[config.mk]
export PLATFORM = ihp-sg13g2
export DESIGN_NAME = alu_op_dispatch
export DESIGN_NICKNAME = d
export VERILOG_FILES = /design/src/rtl/alu_op_dispatch.sv
export SDC_FILE = /design/constraint.sdc
export NUM_CORES = 1
export LEC_CHECK = 0
export CAP_MARGIN = 5
export CELL_PAD_IN_SITES_DETAIL_PLACEMENT = 1
export CELL_PAD_IN_SITES_GLOBAL_PLACEMENT = 2
export CORE_MARGIN = 24
export CORE_UTILIZATION = 35
export DETAILED_ROUTE_END_ITERATION = 7
export DONT_BUFFER_PORTS = 1
export PLACE_DENSITY_LB_ADDON = 0.1
export RECOVER_POWER = 25
export SLEW_MARGIN = 20
export SYNTH_ARGS = -nofsm -noshare
export SYNTH_HDL_FRONTEND = slang
export SYNTH_SLANG_ARGS = --single-unit
export TNS_END_PERCENT = 30
[constraint.sdc]
create_clock -name clk -period 1.2 [get_ports clk]
set_input_delay 0.18 -clock clk [delete_from_list [all_inputs] [get_ports clk]]
set_output_delay 0.18 -clock clk [all_outputs]
set_load 0.02 [all_outputs]
[src/rtl/alu_op_dispatch.sv]
// alu_op_dispatch: sequencing stage in front of the 16-bit combinational ALU.
// Accepts one opcode plus operands over valid/ready, drives registered ALU strobes
// and operands for one cycle (MUL_CYCLES for multiply), captures sum/cout/z and
// returns the result over a second valid/ready handshake. One op in flight.
// Optional: define ALU_DISPATCH_STICKY_FLAGS_EN for sticky carry/zero flags.
module alu_op_dispatch #(
   parameter int unsigned WIDTH      = 16,
   parameter int unsigned MUL_CYCLES = 2
) (
   input  logic             clk,
   input  logic             reset,
`ifdef ALU_DISPATCH_STICKY_FLAGS_EN
   input  logic             flags_clr,
   output logic             sticky_c,
   output logic             sticky_z,
`endif
   input  logic             op_valid,
   output logic             op_ready,
   input  logic [3:0]       op_code,
   input  logic [WIDTH-1:0] op_a,
   input  logic [WIDTH-1:0] op_b,
   output logic [WIDTH-1:0] alu_a,
   output logic [WIDTH-1:0] alu_b,
   output logic             alu_subtract,
   output logic             alu_mult,
   output logic             alu_and,
   output logic             alu_or,
   output logic             alu_xor,
   output logic             alu_not,
   output logic             alu_half_mode,
   output logic             alu_bytewise_mode,
   output logic             alu_l_shift,
   output logic             alu_r_shift,
   input  logic [WIDTH-1:0] alu_sum,
   input  logic             alu_cout,
   input  logic             alu_z,
   output logic             res_valid,
   input  logic             res_ready,
   output logic [WIDTH-1:0] res_data,
   output logic             res_cout,
   output logic             res_z,
   output logic             res_illegal,
   output logic             busy
);

   typedef enum logic [1:0] {StIdle, StExec, StMulWait, StDone} state_e;

   // Strobe vector bit positions, MSB first: sub mult and or xor not half byte lsl lsr
   localparam logic [9:0] SSub  = 10'b10_0000_0000;
   localparam logic [9:0] SMul  = 10'b01_0000_0000;
   localparam logic [9:0] SAnd  = 10'b00_1000_0000;
   localparam logic [9:0] SOr   = 10'b00_0100_0000;
   localparam logic [9:0] SXor  = 10'b00_0010_0000;
   localparam logic [9:0] SNot  = 10'b00_0001_0000;
   localparam logic [9:0] SHalf = 10'b00_0000_1000;
   localparam logic [9:0] SByte = 10'b00_0000_0100;
   localparam logic [9:0] SLsl  = 10'b00_0000_0010;
   localparam logic [9:0] SLsr  = 10'b00_0000_0001;

   localparam logic [3:0] OpMul   = 4'h3;
   localparam logic [3:0] CntInit = 4'(MUL_CYCLES - 1);

   state_e     state;
   logic [3:0] cnt;
   logic [9:0] strb;

   // Opcode to strobe set; plain ADD and illegal codes map to no strobes.
   function automatic logic [9:0] decode(input logic [3:0] code);
      logic [9:0] s;
      s = '0;
      case (code)
         4'h1:    s = SHalf;
         4'h2:    s = SSub;
         4'h3:    s = SMul;
         4'h4:    s = SAnd;
         4'h5:    s = SOr;
         4'h6:    s = SXor;
         4'h7:    s = SNot;
         4'h8:    s = SAnd | SByte;
         4'h9:    s = SOr  | SByte;
         4'hA:    s = SXor | SByte;
         4'hB:    s = SNot | SByte;
         4'hC:    s = SLsl;
         4'hD:    s = SLsr;
         default: s = '0;
      endcase
      return s;
   endfunction

   assign {alu_subtract, alu_mult, alu_and, alu_or, alu_xor, alu_not,
           alu_half_mode, alu_bytewise_mode, alu_l_shift, alu_r_shift} = strb;

   // Dispatch FSM; every output is a register so strobes cannot glitch.
   always_ff @(posedge clk) begin
      if (reset) begin
         state       <= StIdle;
         cnt         <= '0;
         strb        <= '0;
         alu_a       <= '0;
         alu_b       <= '0;
         op_ready    <= 1'b1;
         busy        <= 1'b0;
         res_valid   <= 1'b0;
         res_data    <= '0;
         res_cout    <= 1'b0;
         res_z       <= 1'b0;
         res_illegal <= 1'b0;
      end else begin
         case (state)
            StIdle: begin
               if (op_valid && op_ready) begin
                  alu_a    <= op_a;
                  alu_b    <= op_b;
                  op_ready <= 1'b0;
                  busy     <= 1'b1;
                  if (op_code >= 4'hE) begin
                     // Illegal codes never touch the ALU.
                     state       <= StDone;
                     res_valid   <= 1'b1;
                     res_data    <= '0;
                     res_cout    <= 1'b0;
                     res_z       <= 1'b0;
                     res_illegal <= 1'b1;
                  end else if (op_code == OpMul) begin
                     state <= StMulWait;
                     cnt   <= CntInit;
                     strb  <= decode(op_code);
                  end else begin
                     state <= StExec;
                     strb  <= decode(op_code);
                  end
               end
            end
            StExec: begin
               state       <= StDone;
               strb        <= '0;
               res_valid   <= 1'b1;
               res_data    <= alu_sum;
               res_cout    <= alu_cout;
               res_z       <= alu_z;
               res_illegal <= 1'b0;
            end
            StMulWait: begin
               if (cnt == 4'd0) begin
                  state       <= StDone;
                  strb        <= '0;
                  res_valid   <= 1'b1;
                  res_data    <= alu_sum;
                  res_cout    <= alu_cout;
                  res_z       <= alu_z;
                  res_illegal <= 1'b0;
               end else begin
                  cnt <= cnt - 4'd1;
               end
            end
            StDone: begin
               // op_ready returns one cycle after consumption, so no overlap.
               if (res_ready) begin
                  state     <= StIdle;
                  res_valid <= 1'b0;
                  op_ready  <= 1'b1;
                  busy      <= 1'b0;
               end
            end
            default: state <= StIdle;
         endcase
      end
   end

`ifdef ALU_DISPATCH_STICKY_FLAGS_EN
   logic capture;
   assign capture = (state == StExec) || ((state == StMulWait) && (cnt == 4'd0));

   // Sticky flags accumulate legal captures; clear beats a same-cycle capture.
   always_ff @(posedge clk) begin
      if (reset || flags_clr) begin
         sticky_c <= 1'b0;
         sticky_z <= 1'b0;
      end else if (capture) begin
         sticky_c <= sticky_c | alu_cout;
         sticky_z <= sticky_z | alu_z;
      end
   end
`endif

endmodule

==> impl_metrics.py, run 1 <==
metrics = {
    "drt": {
        "ant_nets": 0,
        "drc": 0,
        "vias": 2526,
        "dr.pass1.iters": 4,
        "drt_iter0_markers": 73,
        "vias_per_cell": 5.19,
        "wire_per_inst_um": 28.4,
        "finalWirelength_um": 13800,
    },
    "floorplanning": {
        "tapCellCount": 0,
        "start_util_pct": 36.0,
        "die_w_um": 180,
        "fp-row-count": 34,
        "dieArea_um2": 32300,
        "die_h_um": 180,
        "core-area_um2": 16900,
        "io_pins": 122,
    },
    "final_layout": {
        "fillers": 1138,
        "n_antenna_cell": 0,
        "nNetsFinal": 537,
        "drive_above_1_share_pct": 8.01,
        "area_delta_synth_final_pct": 28.3,
        "fin_util_pct": 46.2,
    },
    "critical_path": {
        "worstPathArrival_ns": 1.32,
        "worstSetupPathType": "reg2reg",
        "required_ns": 1.41,
        "cp-end-kind": "register",
        "cp-start-kind": "register",
        "critical_path.max_fanout": 8,
    },
    "timing": {
        "clock.fmax_mhz": 901,
        "worstMarginPinSlew_ns": 0.480,
        "rsz0062_at_grt": "no",
        "whs_ns": 0.00962,
        "drv_fanout": 3,
        "setup_tns_ns": 0,
        "worst_slack_ns": 0.0904,
        "period_share_pct": 92.5,
        "finalCriticalPeriod_ns": 1.11,
        "finalHoldViolCount": 0,
        "relSlewSlack_pct": 80.9,
        "setup_viol": 0,
        "fin_skew_ns": 0.00557,
        "slew_viol_final": 0,
    },
    "place": {
        "post-place-ws_ns": 0.0403,
        "gp_congestion": 0.516,
        "dp_hpwl_um": 10400,
        "portBuffers": 0,
    },
    "cts": {
        "cts_buffer_depth": 2,
        "cts_tree": "built",
        "cts_buffers": 17,
        "cts-root-buf": "buf_4",
        "clock-sinks": 70,
        "clkTransAtPathRegs_ns": 0.03,
        "worstSkewPairLatency_ns": 0.33,
        "htree_levels": 4,
    },
    "power_and_ir_drop": {
        "p_per_area_nw_per_um2": 783,
        "ir_worst_vdd_mv": 6.94,
        "power.total_mw": 6.11,
        "p_leak_nw": 571,
    },
    "global_routing": {
        "antenna_found_initial": 0,
        "grt-ovfl-total": 0,
        "grt_pass1_wl_um": 20100,
        "grt_usage_pct": 5.74,
        "grt_pass1_vias": 2776,
        "grt_max_degree": 72,
    },
    "min_path": {
        "min_path_type": "in2reg",
    },
    "logic_synthesis": {
        "netlist_instances": 345,
        "synth-seq-cells": 70,
        "syn_area_um2": 6080,
        "yosysWarnings": 1,
        "ys_seq_area_share_pct": 56.4,
        "avgSynthCellArea_um2": 17.6,
        "yosys.cell_types.count": 28,
    },
    "run": {
        "max-cap-violations": 0,
    },
    "run_status": {
        "violations": "max-fanout violations",
        "status": "finished, violations left",
    },
}
cell usage after synthesis, drive strengths merged:
cell,instances,area (um^2)
tiehi,1,7.26
inv,7,38.1
nor4,5,54.4
nand2,71,515
nor2b,32,290
nand3,2,18.1
nand2b,2,18.1
and3,1,12.7
a22oi,4,43.4
dfrbpq,70,3430
a221oi,1,14.5
or3,1,12.7
o21ai,9,81.6
buf,20,192
nand3b,3,38.1
a21oi,42,381
xnor2,2,29.0
or4,1,14.5
nor3,8,72.6
and2,22,200
mux2,28,508
nor2,11,87.1
xor2,1,14.5
or2,1,9.07
cells in the final DEF, fill, tap and decap left out, types with 2 or more instances in the layout:
master,count
a21oi_1,42
a22oi_1,4
and2_1,22
buf_1,12
buf_2,6
buf_4,6
buf_8,22
dfrbpq_1,69
dlygate4sd3_1,37
inv_1,17
mux2_1,28
nand2_1,69
nand2_2,2
nand2b_1,2
nand3_1,2
nand3b_1,3
nor2_1,9
nor2_2,2
nor2b_1,32
nor3_1,8
nor4_1,5
o21ai_1,9
tiehi,70
xnor2_1,2
flip-flops by register name, indices dropped and copies added, names as in the netlist:
register and count:
alu_a 16, alu_b 16, busy 1, cnt 4
op_ready 1, res_cout 1, res_data 16, res_illegal 1
res_valid 1, res_z 1, state 2, strb 10
worst max-delay path, cell delays in order (launching register included):
cell      delay, ns
dfrbpq_1       0.22
or2_1          0.17
a21oi_1        0.11
nand3b_1       0.11
buf_8          0.10
buf_4          0.12
mux2_1         0.16
through the flow:
step	cells	cell area, um^2
floorplan	414	6580
global placement	420	6700
detailed placement	420	6700
CTS	477	7640
global route	487	7810
finish	487	7810
final timing paths:
kind                                             endpoint  cells past startpoint  slack [ns]                  start
worst max-delay path             res_data[9]$_SDFFE_PP0P_                      6        0.09  state[0]$_SDFFE_PP0P_
worst min-delay path            res_data[11]$_SDFFE_PP0P_                      2        0.01                  reset
worst max register to register   res_data[9]$_SDFFE_PP0P_                      6        0.09  state[0]$_SDFFE_PP0P_
worst min register to register        cnt[3]$_SDFFE_PP0P_                      2        0.31    cnt[3]$_SDFFE_PP0P_
power by group:
group | internal, mW | switching (mW) | total (mW)
combinational | 0.448 | 0.357 | 0.805
clock | 1.03 | 0.663 | 1.69
sequential | 3.41 | 0.198 | 3.61
total | 4.89 | 1.22 | 6.11
final cells by class:
type	instances	area (um^2)	share of cell area, %
Sequential cell	70	3430	44.0
Multi-Input combinational cell	247	2420	31.0
Clock inverter	10	54.4	0.697
Tie cell	70	508	6.51
Clock buffer	17	392	5.02
Inverter	7	38.1	0.488
Timing Repair Buffer	66	960	12.3
kinds of logic after synthesis:
logic type      count (synthesis)  synth area share, %
compound gates                 56                 8.56
other cells                     1                0.119
simple gates                  160                 22.1
flops                          70                 56.4
xor+xnor                        3                0.716
mux                            28                 8.35
buf+inv                        27                 3.79
layer usage:
metal	share of wire (%)	GRT usage (%)	routed length, um
Metal2	54	14.1	7410
Metal3	46	9.38	6410
Metal4	0.16	0	22
Metal5	0	0	0
repair_timing:
item                                    in CTS  in global routing
gates resized for setup                      0                  5
hold endpoints to repair                    40                 26
endpoints found under the setup margin       0                 49
setup buffers                                0                  3
hold buffers                                30                  7
(Power assumes the default switching activity.)
==> run 2, diff against run 1 <==
==> constraint.sdc (replaced) <==
create_clock -name clk -period 1.2 [get_ports clk]
set_input_delay 0.12 -clock clk [delete_from_list [all_inputs] [get_ports clk]]
set_output_delay 0.12 -clock clk [all_outputs]
set_load 0.02 [all_outputs]
==> run 2 against run 1 <==
Against the previous run: the run ends with negative hold slack, max-fanout violations unresolved; worst setup slack worse by 0.045 ns; sequential power about the same; first-iteration DRC count up 12%; critical path depth down 1; global-route usage up 0.61 points; clock power about the same; wire length up 8.6%; largest power group unchanged; highest routed layer unchanged.
==> impl_metrics.py, run 2 (synthesized netlist as in run 1, its figures left out) <==
metrics = {
    "timing": {
        "worstMarginPinSlew_ns": 0.218,
        "fin_skew_ns": 0.00705,
        "setup_tns_ns": 0,
        "slew_viol_final": 0,
        "drv_fanout": 1,
        "setup_viol": 0,
        "relSlewSlack_pct": 91.3,
        "whs_ns": -0.00171,
        "finalCriticalPeriod_ns": 1.15,
        "clock.fmax_mhz": 866,
        "period_share_pct": 96.2,
        "finalHoldViolCount": 1,
    },
    "drt": {
        "finalWirelength_um": 15000,
        "vias": 2768,
        "ant_nets": 0,
        "drt_iter0_markers": 82,
        "drc": 0,
        "wire_per_inst_um": 27.8,
        "dr.pass1.iters": 4,
        "vias_per_cell": 5.12,
    },
    "critical_path": {
        "reg2reg_slack_ns": 0.05,
        "cp-end-kind": "register",
        "worstSetupPathType": "reg2reg",
        "critical_path.startpoint": "state[0]$_SDFFE_PP0P_",
        "critical_path.max_fanout": 6,
        "r2r.worst_path.cells": 5,
        "r2r_start": "state[0]$_SDFFE_PP0P_",
        "required_ns": 1.42,
        "cp-start-kind": "register",
        "worstPathArrival_ns": 1.37,
        "r2r-end": "op_ready$_SDFFE_PP1P_",
    },
    "floorplanning": {
        "die_h_um": 180,
        "tapCellCount": 0,
        "io_pins": 122,
        "die_w_um": 180,
        "dieArea_um2": 32300,
        "core-area_um2": 16900,
        "fp-row-count": 34,
        "start_util_pct": 36.0,
    },
    "cts": {
        "worstSkewPairLatency_ns": 0.33,
        "cts_buffer_depth": 2,
        "clock-sinks": 70,
        "htree_levels": 4,
        "clkTransAtPathRegs_ns": 0.04,
        "cts-root-buf": "buf_4",
        "cts_tree": "built",
        "cts_buffers": 17,
    },
    "run_status": {
        "violations": "negative hold slack, max-fanout violations",
        "status": "finished, violations left",
    },
    "run": {
        "max-cap-violations": 0,
    },
    "power_and_ir_drop": {
        "p_per_area_nw_per_um2": 721,
        "ir_worst_vdd_mv": 10.1,
        "p_leak_nw": 529,
    },
    "final_layout": {
        "drive_above_1_share_pct": 7.58,
        "area_delta_synth_final_pct": 41.9,
        "nNetsFinal": 591,
        "fin_util_pct": 51.1,
        "n_antenna_cell": 0,
        "reg_top3": "alu_a (16), alu_b (16), res_data (16)",
        "stdcell_area_um2": 8630,
        "final_common_cell": "dlygate4sd3_1",
        "final_cell_mix": "dlygate4sd3_1 (83), tiehi (70), nand2_1 (69), dfrbpq_1 (69), a21oi_1 (42)",
    },
    "place": {
        "dp_hpwl_um": 10400,
        "gp_congestion": 0.517,
        "portBuffers": 0,
        "placed_area_um2": 6690,
    },
    "global_routing": {
        "grt-ovfl-total": 0,
        "grt_pass1_wl_um": 22400,
        "grt_max_degree": 43,
        "grt_pass1_vias": 3059,
        "antenna_found_initial": 0,
        "grt_usage_pct": 6.36,
    },
    "min_path": {
        "min_to": "state[1]$_SDFFE_PP0P_",
        "hp-start": "reset",
        "whs_path_depth": 3,
        "min_path_type": "in2reg",
    },
}
run 2: cell type report:
type | count | area [um^2]
Timing Repair Buffer | 120 | 1760
Multi-Input combinational cell | 247 | 2440
Tie cell | 70 | 508
Sequential cell | 70 | 3430
Inverter | 7 | 38.1
Fill cell | 1110 | 8270
Clock buffer | 17 | 392
Clock inverter | 10 | 54.4
run 2: what timing repair did:
| action | in CTS | in global routing |
|---|---|---|
| resized for setup | 0 | 6 |
| endpoints found under the hold margin | 68 | 1 |
| hold buffers | 82 | 1 |
| setup endpoints to repair | 0 | 49 |
| setup buffers | 0 | 5 |
run 2: worst max path at each step:
| stage | slack [ns] | endpoint |
|---|---|---|
| final | 0.05 | op_ready$_SDFFE_PP1P_ |
| after global routing | -0.01 | strb[8]$_SDFFE_PP0P_ |
| after CTS | 0.006 | alu_a[0]$_SDFFE_PP0P_ |
| after detailed placement | 0.05 | alu_a[0]$_SDFFE_PP0P_ |
| after global placement | 0.08 | res_data[6]$_SDFFE_PP0P_ |
| after floorplan | 0.20 | strb[0]$_SDFFE_PP0P_ |
run 2: metal layers:
layer   wire [um]  up-vias  track usage, %
Metal1          -     1519               -
Metal2       8330     1241            15.7
Metal3       6640        8            10.3
Metal4         49        0               0
Metal5          0        -               0
run 2: through the flow:
stage	setup WS (ns)	instances	power (mW)
4_1_cts	0.00582	528	6.27
3_3_place_gp	0.0842	419	4.34
2_1_floorplan	0.201	414	4.13
6_report	0.0453	541	6.22
3_5_place_dp	0.0481	419	4.35
5_1_grt	-0.0140	541	6.50
run 2: report_power, final:
part	internal (mW)	switching, mW
Clock	1.03	0.674
Combinational	0.524	0.385
Sequential	3.41	0.196
run 2: critical path, stage by stage (launching register included):
cell,delay [ns]
dfrbpq_1,0.24
buf_1,0.14
nand2b_1,0.09
a21oi_1,0.07
o21ai_1,0.11
dlygate4sd3_1,0.39
==> run 3, diff against run 2 <==
--- a/config.mk
+++ b/config.mk
@@ -6,7 +6,7 @@
 export NUM_CORES = 1
 export LEC_CHECK = 0
 export CAP_MARGIN = 5
-export CELL_PAD_IN_SITES_DETAIL_PLACEMENT = 1
+export CELL_PAD_IN_SITES_DETAIL_PLACEMENT = 0
 export CELL_PAD_IN_SITES_GLOBAL_PLACEMENT = 2
 export CORE_MARGIN = 24
 export CORE_UTILIZATION = 35
==> run 3 against run 2 <==
Against the previous run: the run ends with max-fanout violations unresolved; sequential power hardly changed; fmax is 1.0% higher; sequential share of layout area hardly changed; clock power hardly changed; non-clock buffer count is 1 higher; combinational power is 2% lower; critical path depth stayed put; core utilization hardly changed; sequential cell count stayed put; worst setup slack better by 0.011 ns; global-route usage is 0.31 points lower; register-to-register slack hardly changed; critical path type unchanged.
==> impl_metrics.py, run 3 (synthesized netlist as in run 1, its figures left out) <==
metrics = {
    "run_status": {
        "status": "finished, violations left",
        "violations": "max-fanout violations",
    },
    "cts": {
        "cts_buffer_depth": 2,
        "htree_levels": 4,
        "clkTransAtPathRegs_ns": 0.04,
        "cts_tree": "built",
        "clock-sinks": 70,
        "worstSkewPairLatency_ns": 0.33,
        "cts_buffers": 17,
        "cts-root-buf": "buf_4",
    },
    "global_routing": {
        "grt_pass1_wl_um": 21200,
        "grt_usage_pct": 6.04,
        "grtUsagemetal4_pct": 0,
        "grt_use_metal3_pct": 9.75,
        "grt_pass1_vias": 2977,
        "grt_max_degree": 41,
        "grt_util_metal2_pct": 15.0,
        "antenna_found_initial": 0,
        "grt-busiest-layer": "Metal2",
        "grt-ovfl-total": 0,
    },
    "drt": {
        "vias": 2783,
        "wire_per_inst_um": 26.6,
        "drt_iter0_markers": 87,
        "dr.pass1.iters": 4,
        "finalWirelength_um": 14400,
        "vias_per_cell": 5.13,
        "drc": 0,
        "ant_nets": 0,
    },
    "final_layout": {
        "n_antenna_cell": 0,
        "final_common_cell": "dlygate4sd3_1",
        "drive_above_1_share_pct": 6.46,
        "area_delta_synth_final_pct": 41.8,
        "nNetsFinal": 592,
        "fin_util_pct": 51.0,
        "final_cell_mix": "dlygate4sd3_1 (85), nand2_1 (71), tiehi (70), dfrbpq_1 (69), a21oi_1 (42)",
        "reg_top3": "alu_a (16), alu_b (16), res_data (16)",
        "fillers": 973,
    },
    "power_and_ir_drop": {
        "power.total_mw": 6.20,
        "p_leak_nw": 575,
        "ir_worst_vdd_mv": 5.74,
        "p_per_area_nw_per_um2": 719,
    },
    "critical_path": {
        "max_stage_delay_ns": 0.36,
        "cp_cell_sequence": "nand2_1 > o21ai_1 > a22oi_1 > nor2_1 > dlygate4sd3_1",
        "worstPathArrival_ns": 1.35,
        "critPathTopFamily": "buffers and inverters",
        "critical_path.max_fanout": 5,
        "worst-path-buf-inv": 1,
        "critPathSlowestCell": "dlygate4sd3_1",
        "worstSetupPathType": "reg2reg",
        "cp-end-kind": "register",
        "cp-start-kind": "register",
        "required_ns": 1.41,
    },
    "timing": {
        "slew_viol_final": 0,
        "relSlewSlack_pct": 87.5,
        "period_share_pct": 95.3,
        "finalCriticalPeriod_ns": 1.14,
        "worstMarginPinSlew_ns": 0.313,
        "drv_fanout": 1,
        "setup_viol": 0,
        "clock.fmax_mhz": 875,
        "rsz0062_at_grt": "yes",
        "fin_skew_ns": 0.00540,
        "finalHoldViolCount": 0,
    },
    "floorplanning": {
        "die_w_um": 180,
        "start_util_pct": 36.0,
        "io_pins": 122,
        "dieArea_um2": 32300,
        "core-area_um2": 16900,
        "fp-row-count": 34,
        "die_h_um": 180,
        "tapCellCount": 0,
    },
    "run": {
        "max-cap-violations": 0,
    },
    "place": {
        "dp_hpwl_um": 9910,
        "portBuffers": 0,
        "gp_congestion": 0.517,
    },
    "min_path": {
        "min_path_type": "in2reg",
    },
}
[run 3: changes by cell type in the layout (fill, tap and decap cells not counted)]
cell and delta:
dlygate4sd3_1 +2, nand2_2 -2, buf_2 -2, buf_1 +1, nand2_1 +2, nor4_1 +2
nor4_2 -2
[run 3: metal layers]
layer	up-vias	wire, um
Metal2	1246	7600
Metal4	0	167
Metal3	21	6620
Metal5	-	0
Metal1	1516	-
[run 3: cell type report]
cell class | count | area, um^2 | share of cell area [%]
clock buffer | 17 | 392 | 4.54
clock inverter | 10 | 54.4 | 0.631
inverter | 7 | 38.1 | 0.442
multi-input combinational | 247 | 2410 | 28.0
sequential | 70 | 3430 | 39.8
tie | 70 | 508 | 5.89
timing repair buffer | 121 | 1790 | 20.7
[run 3: worst min-delay path, cell delays in order]
cell	delay, ns
inv_1	0.04
nor3_1	0.05
mux2_1	0.11
[run 3: timing repair]
item | CTS | global route
setup endpoints to repair | 0 | 43
hold buffers | 85 | 0
setup buffers | 0 | 4
endpoints found under the hold margin | 68 | 0
gates resized for setup | 0 | 1
[run 3: metrics by stage]
stage | area (um^2) | setup WS, ns | hold WS, ns | TNS [ns] | std cells
6_report | 8620 | 0.0567 | 0.0241 | 0 | 542
5_1_grt | 8620 | -0.0199 | 0.00394 | -0.0282 | 542
4_1_cts | 8530 | 0.0326 | 0.0116 | 0 | 531
3_5_place_dp | 6690 | 0.0586 | 0.223 | 0 | 419
3_3_place_gp | 6690 | 0.0842 | 0.225 | 0 | 419
2_1_floorplan | 6580 | 0.201 | 0.226 | 0 | 414
[run 3: worst paths after layout]
kind	slack, ns	to	depth (start not counted)	from
max reg2reg	0.06	busy$_SDFFE_PP0P_	5	op_ready$_SDFFE_PP1P_
min reg2reg	0.33	cnt[3]$_SDFFE_PP0P_	2	cnt[3]$_SDFFE_PP0P_
max	0.06	busy$_SDFFE_PP0P_	5	op_ready$_SDFFE_PP1P_
min	0.02	strb[4]$_SDFFE_PP0P_	3	op_code[0]
[run 3: power by group]
| part | internal (mW) | switching [mW] |
|---|---|---|
| clock | 1.03 | 0.670 |
| combinational | 0.524 | 0.372 |
| sequential | 3.41 | 0.195 |
| total | 4.97 | 1.24 |
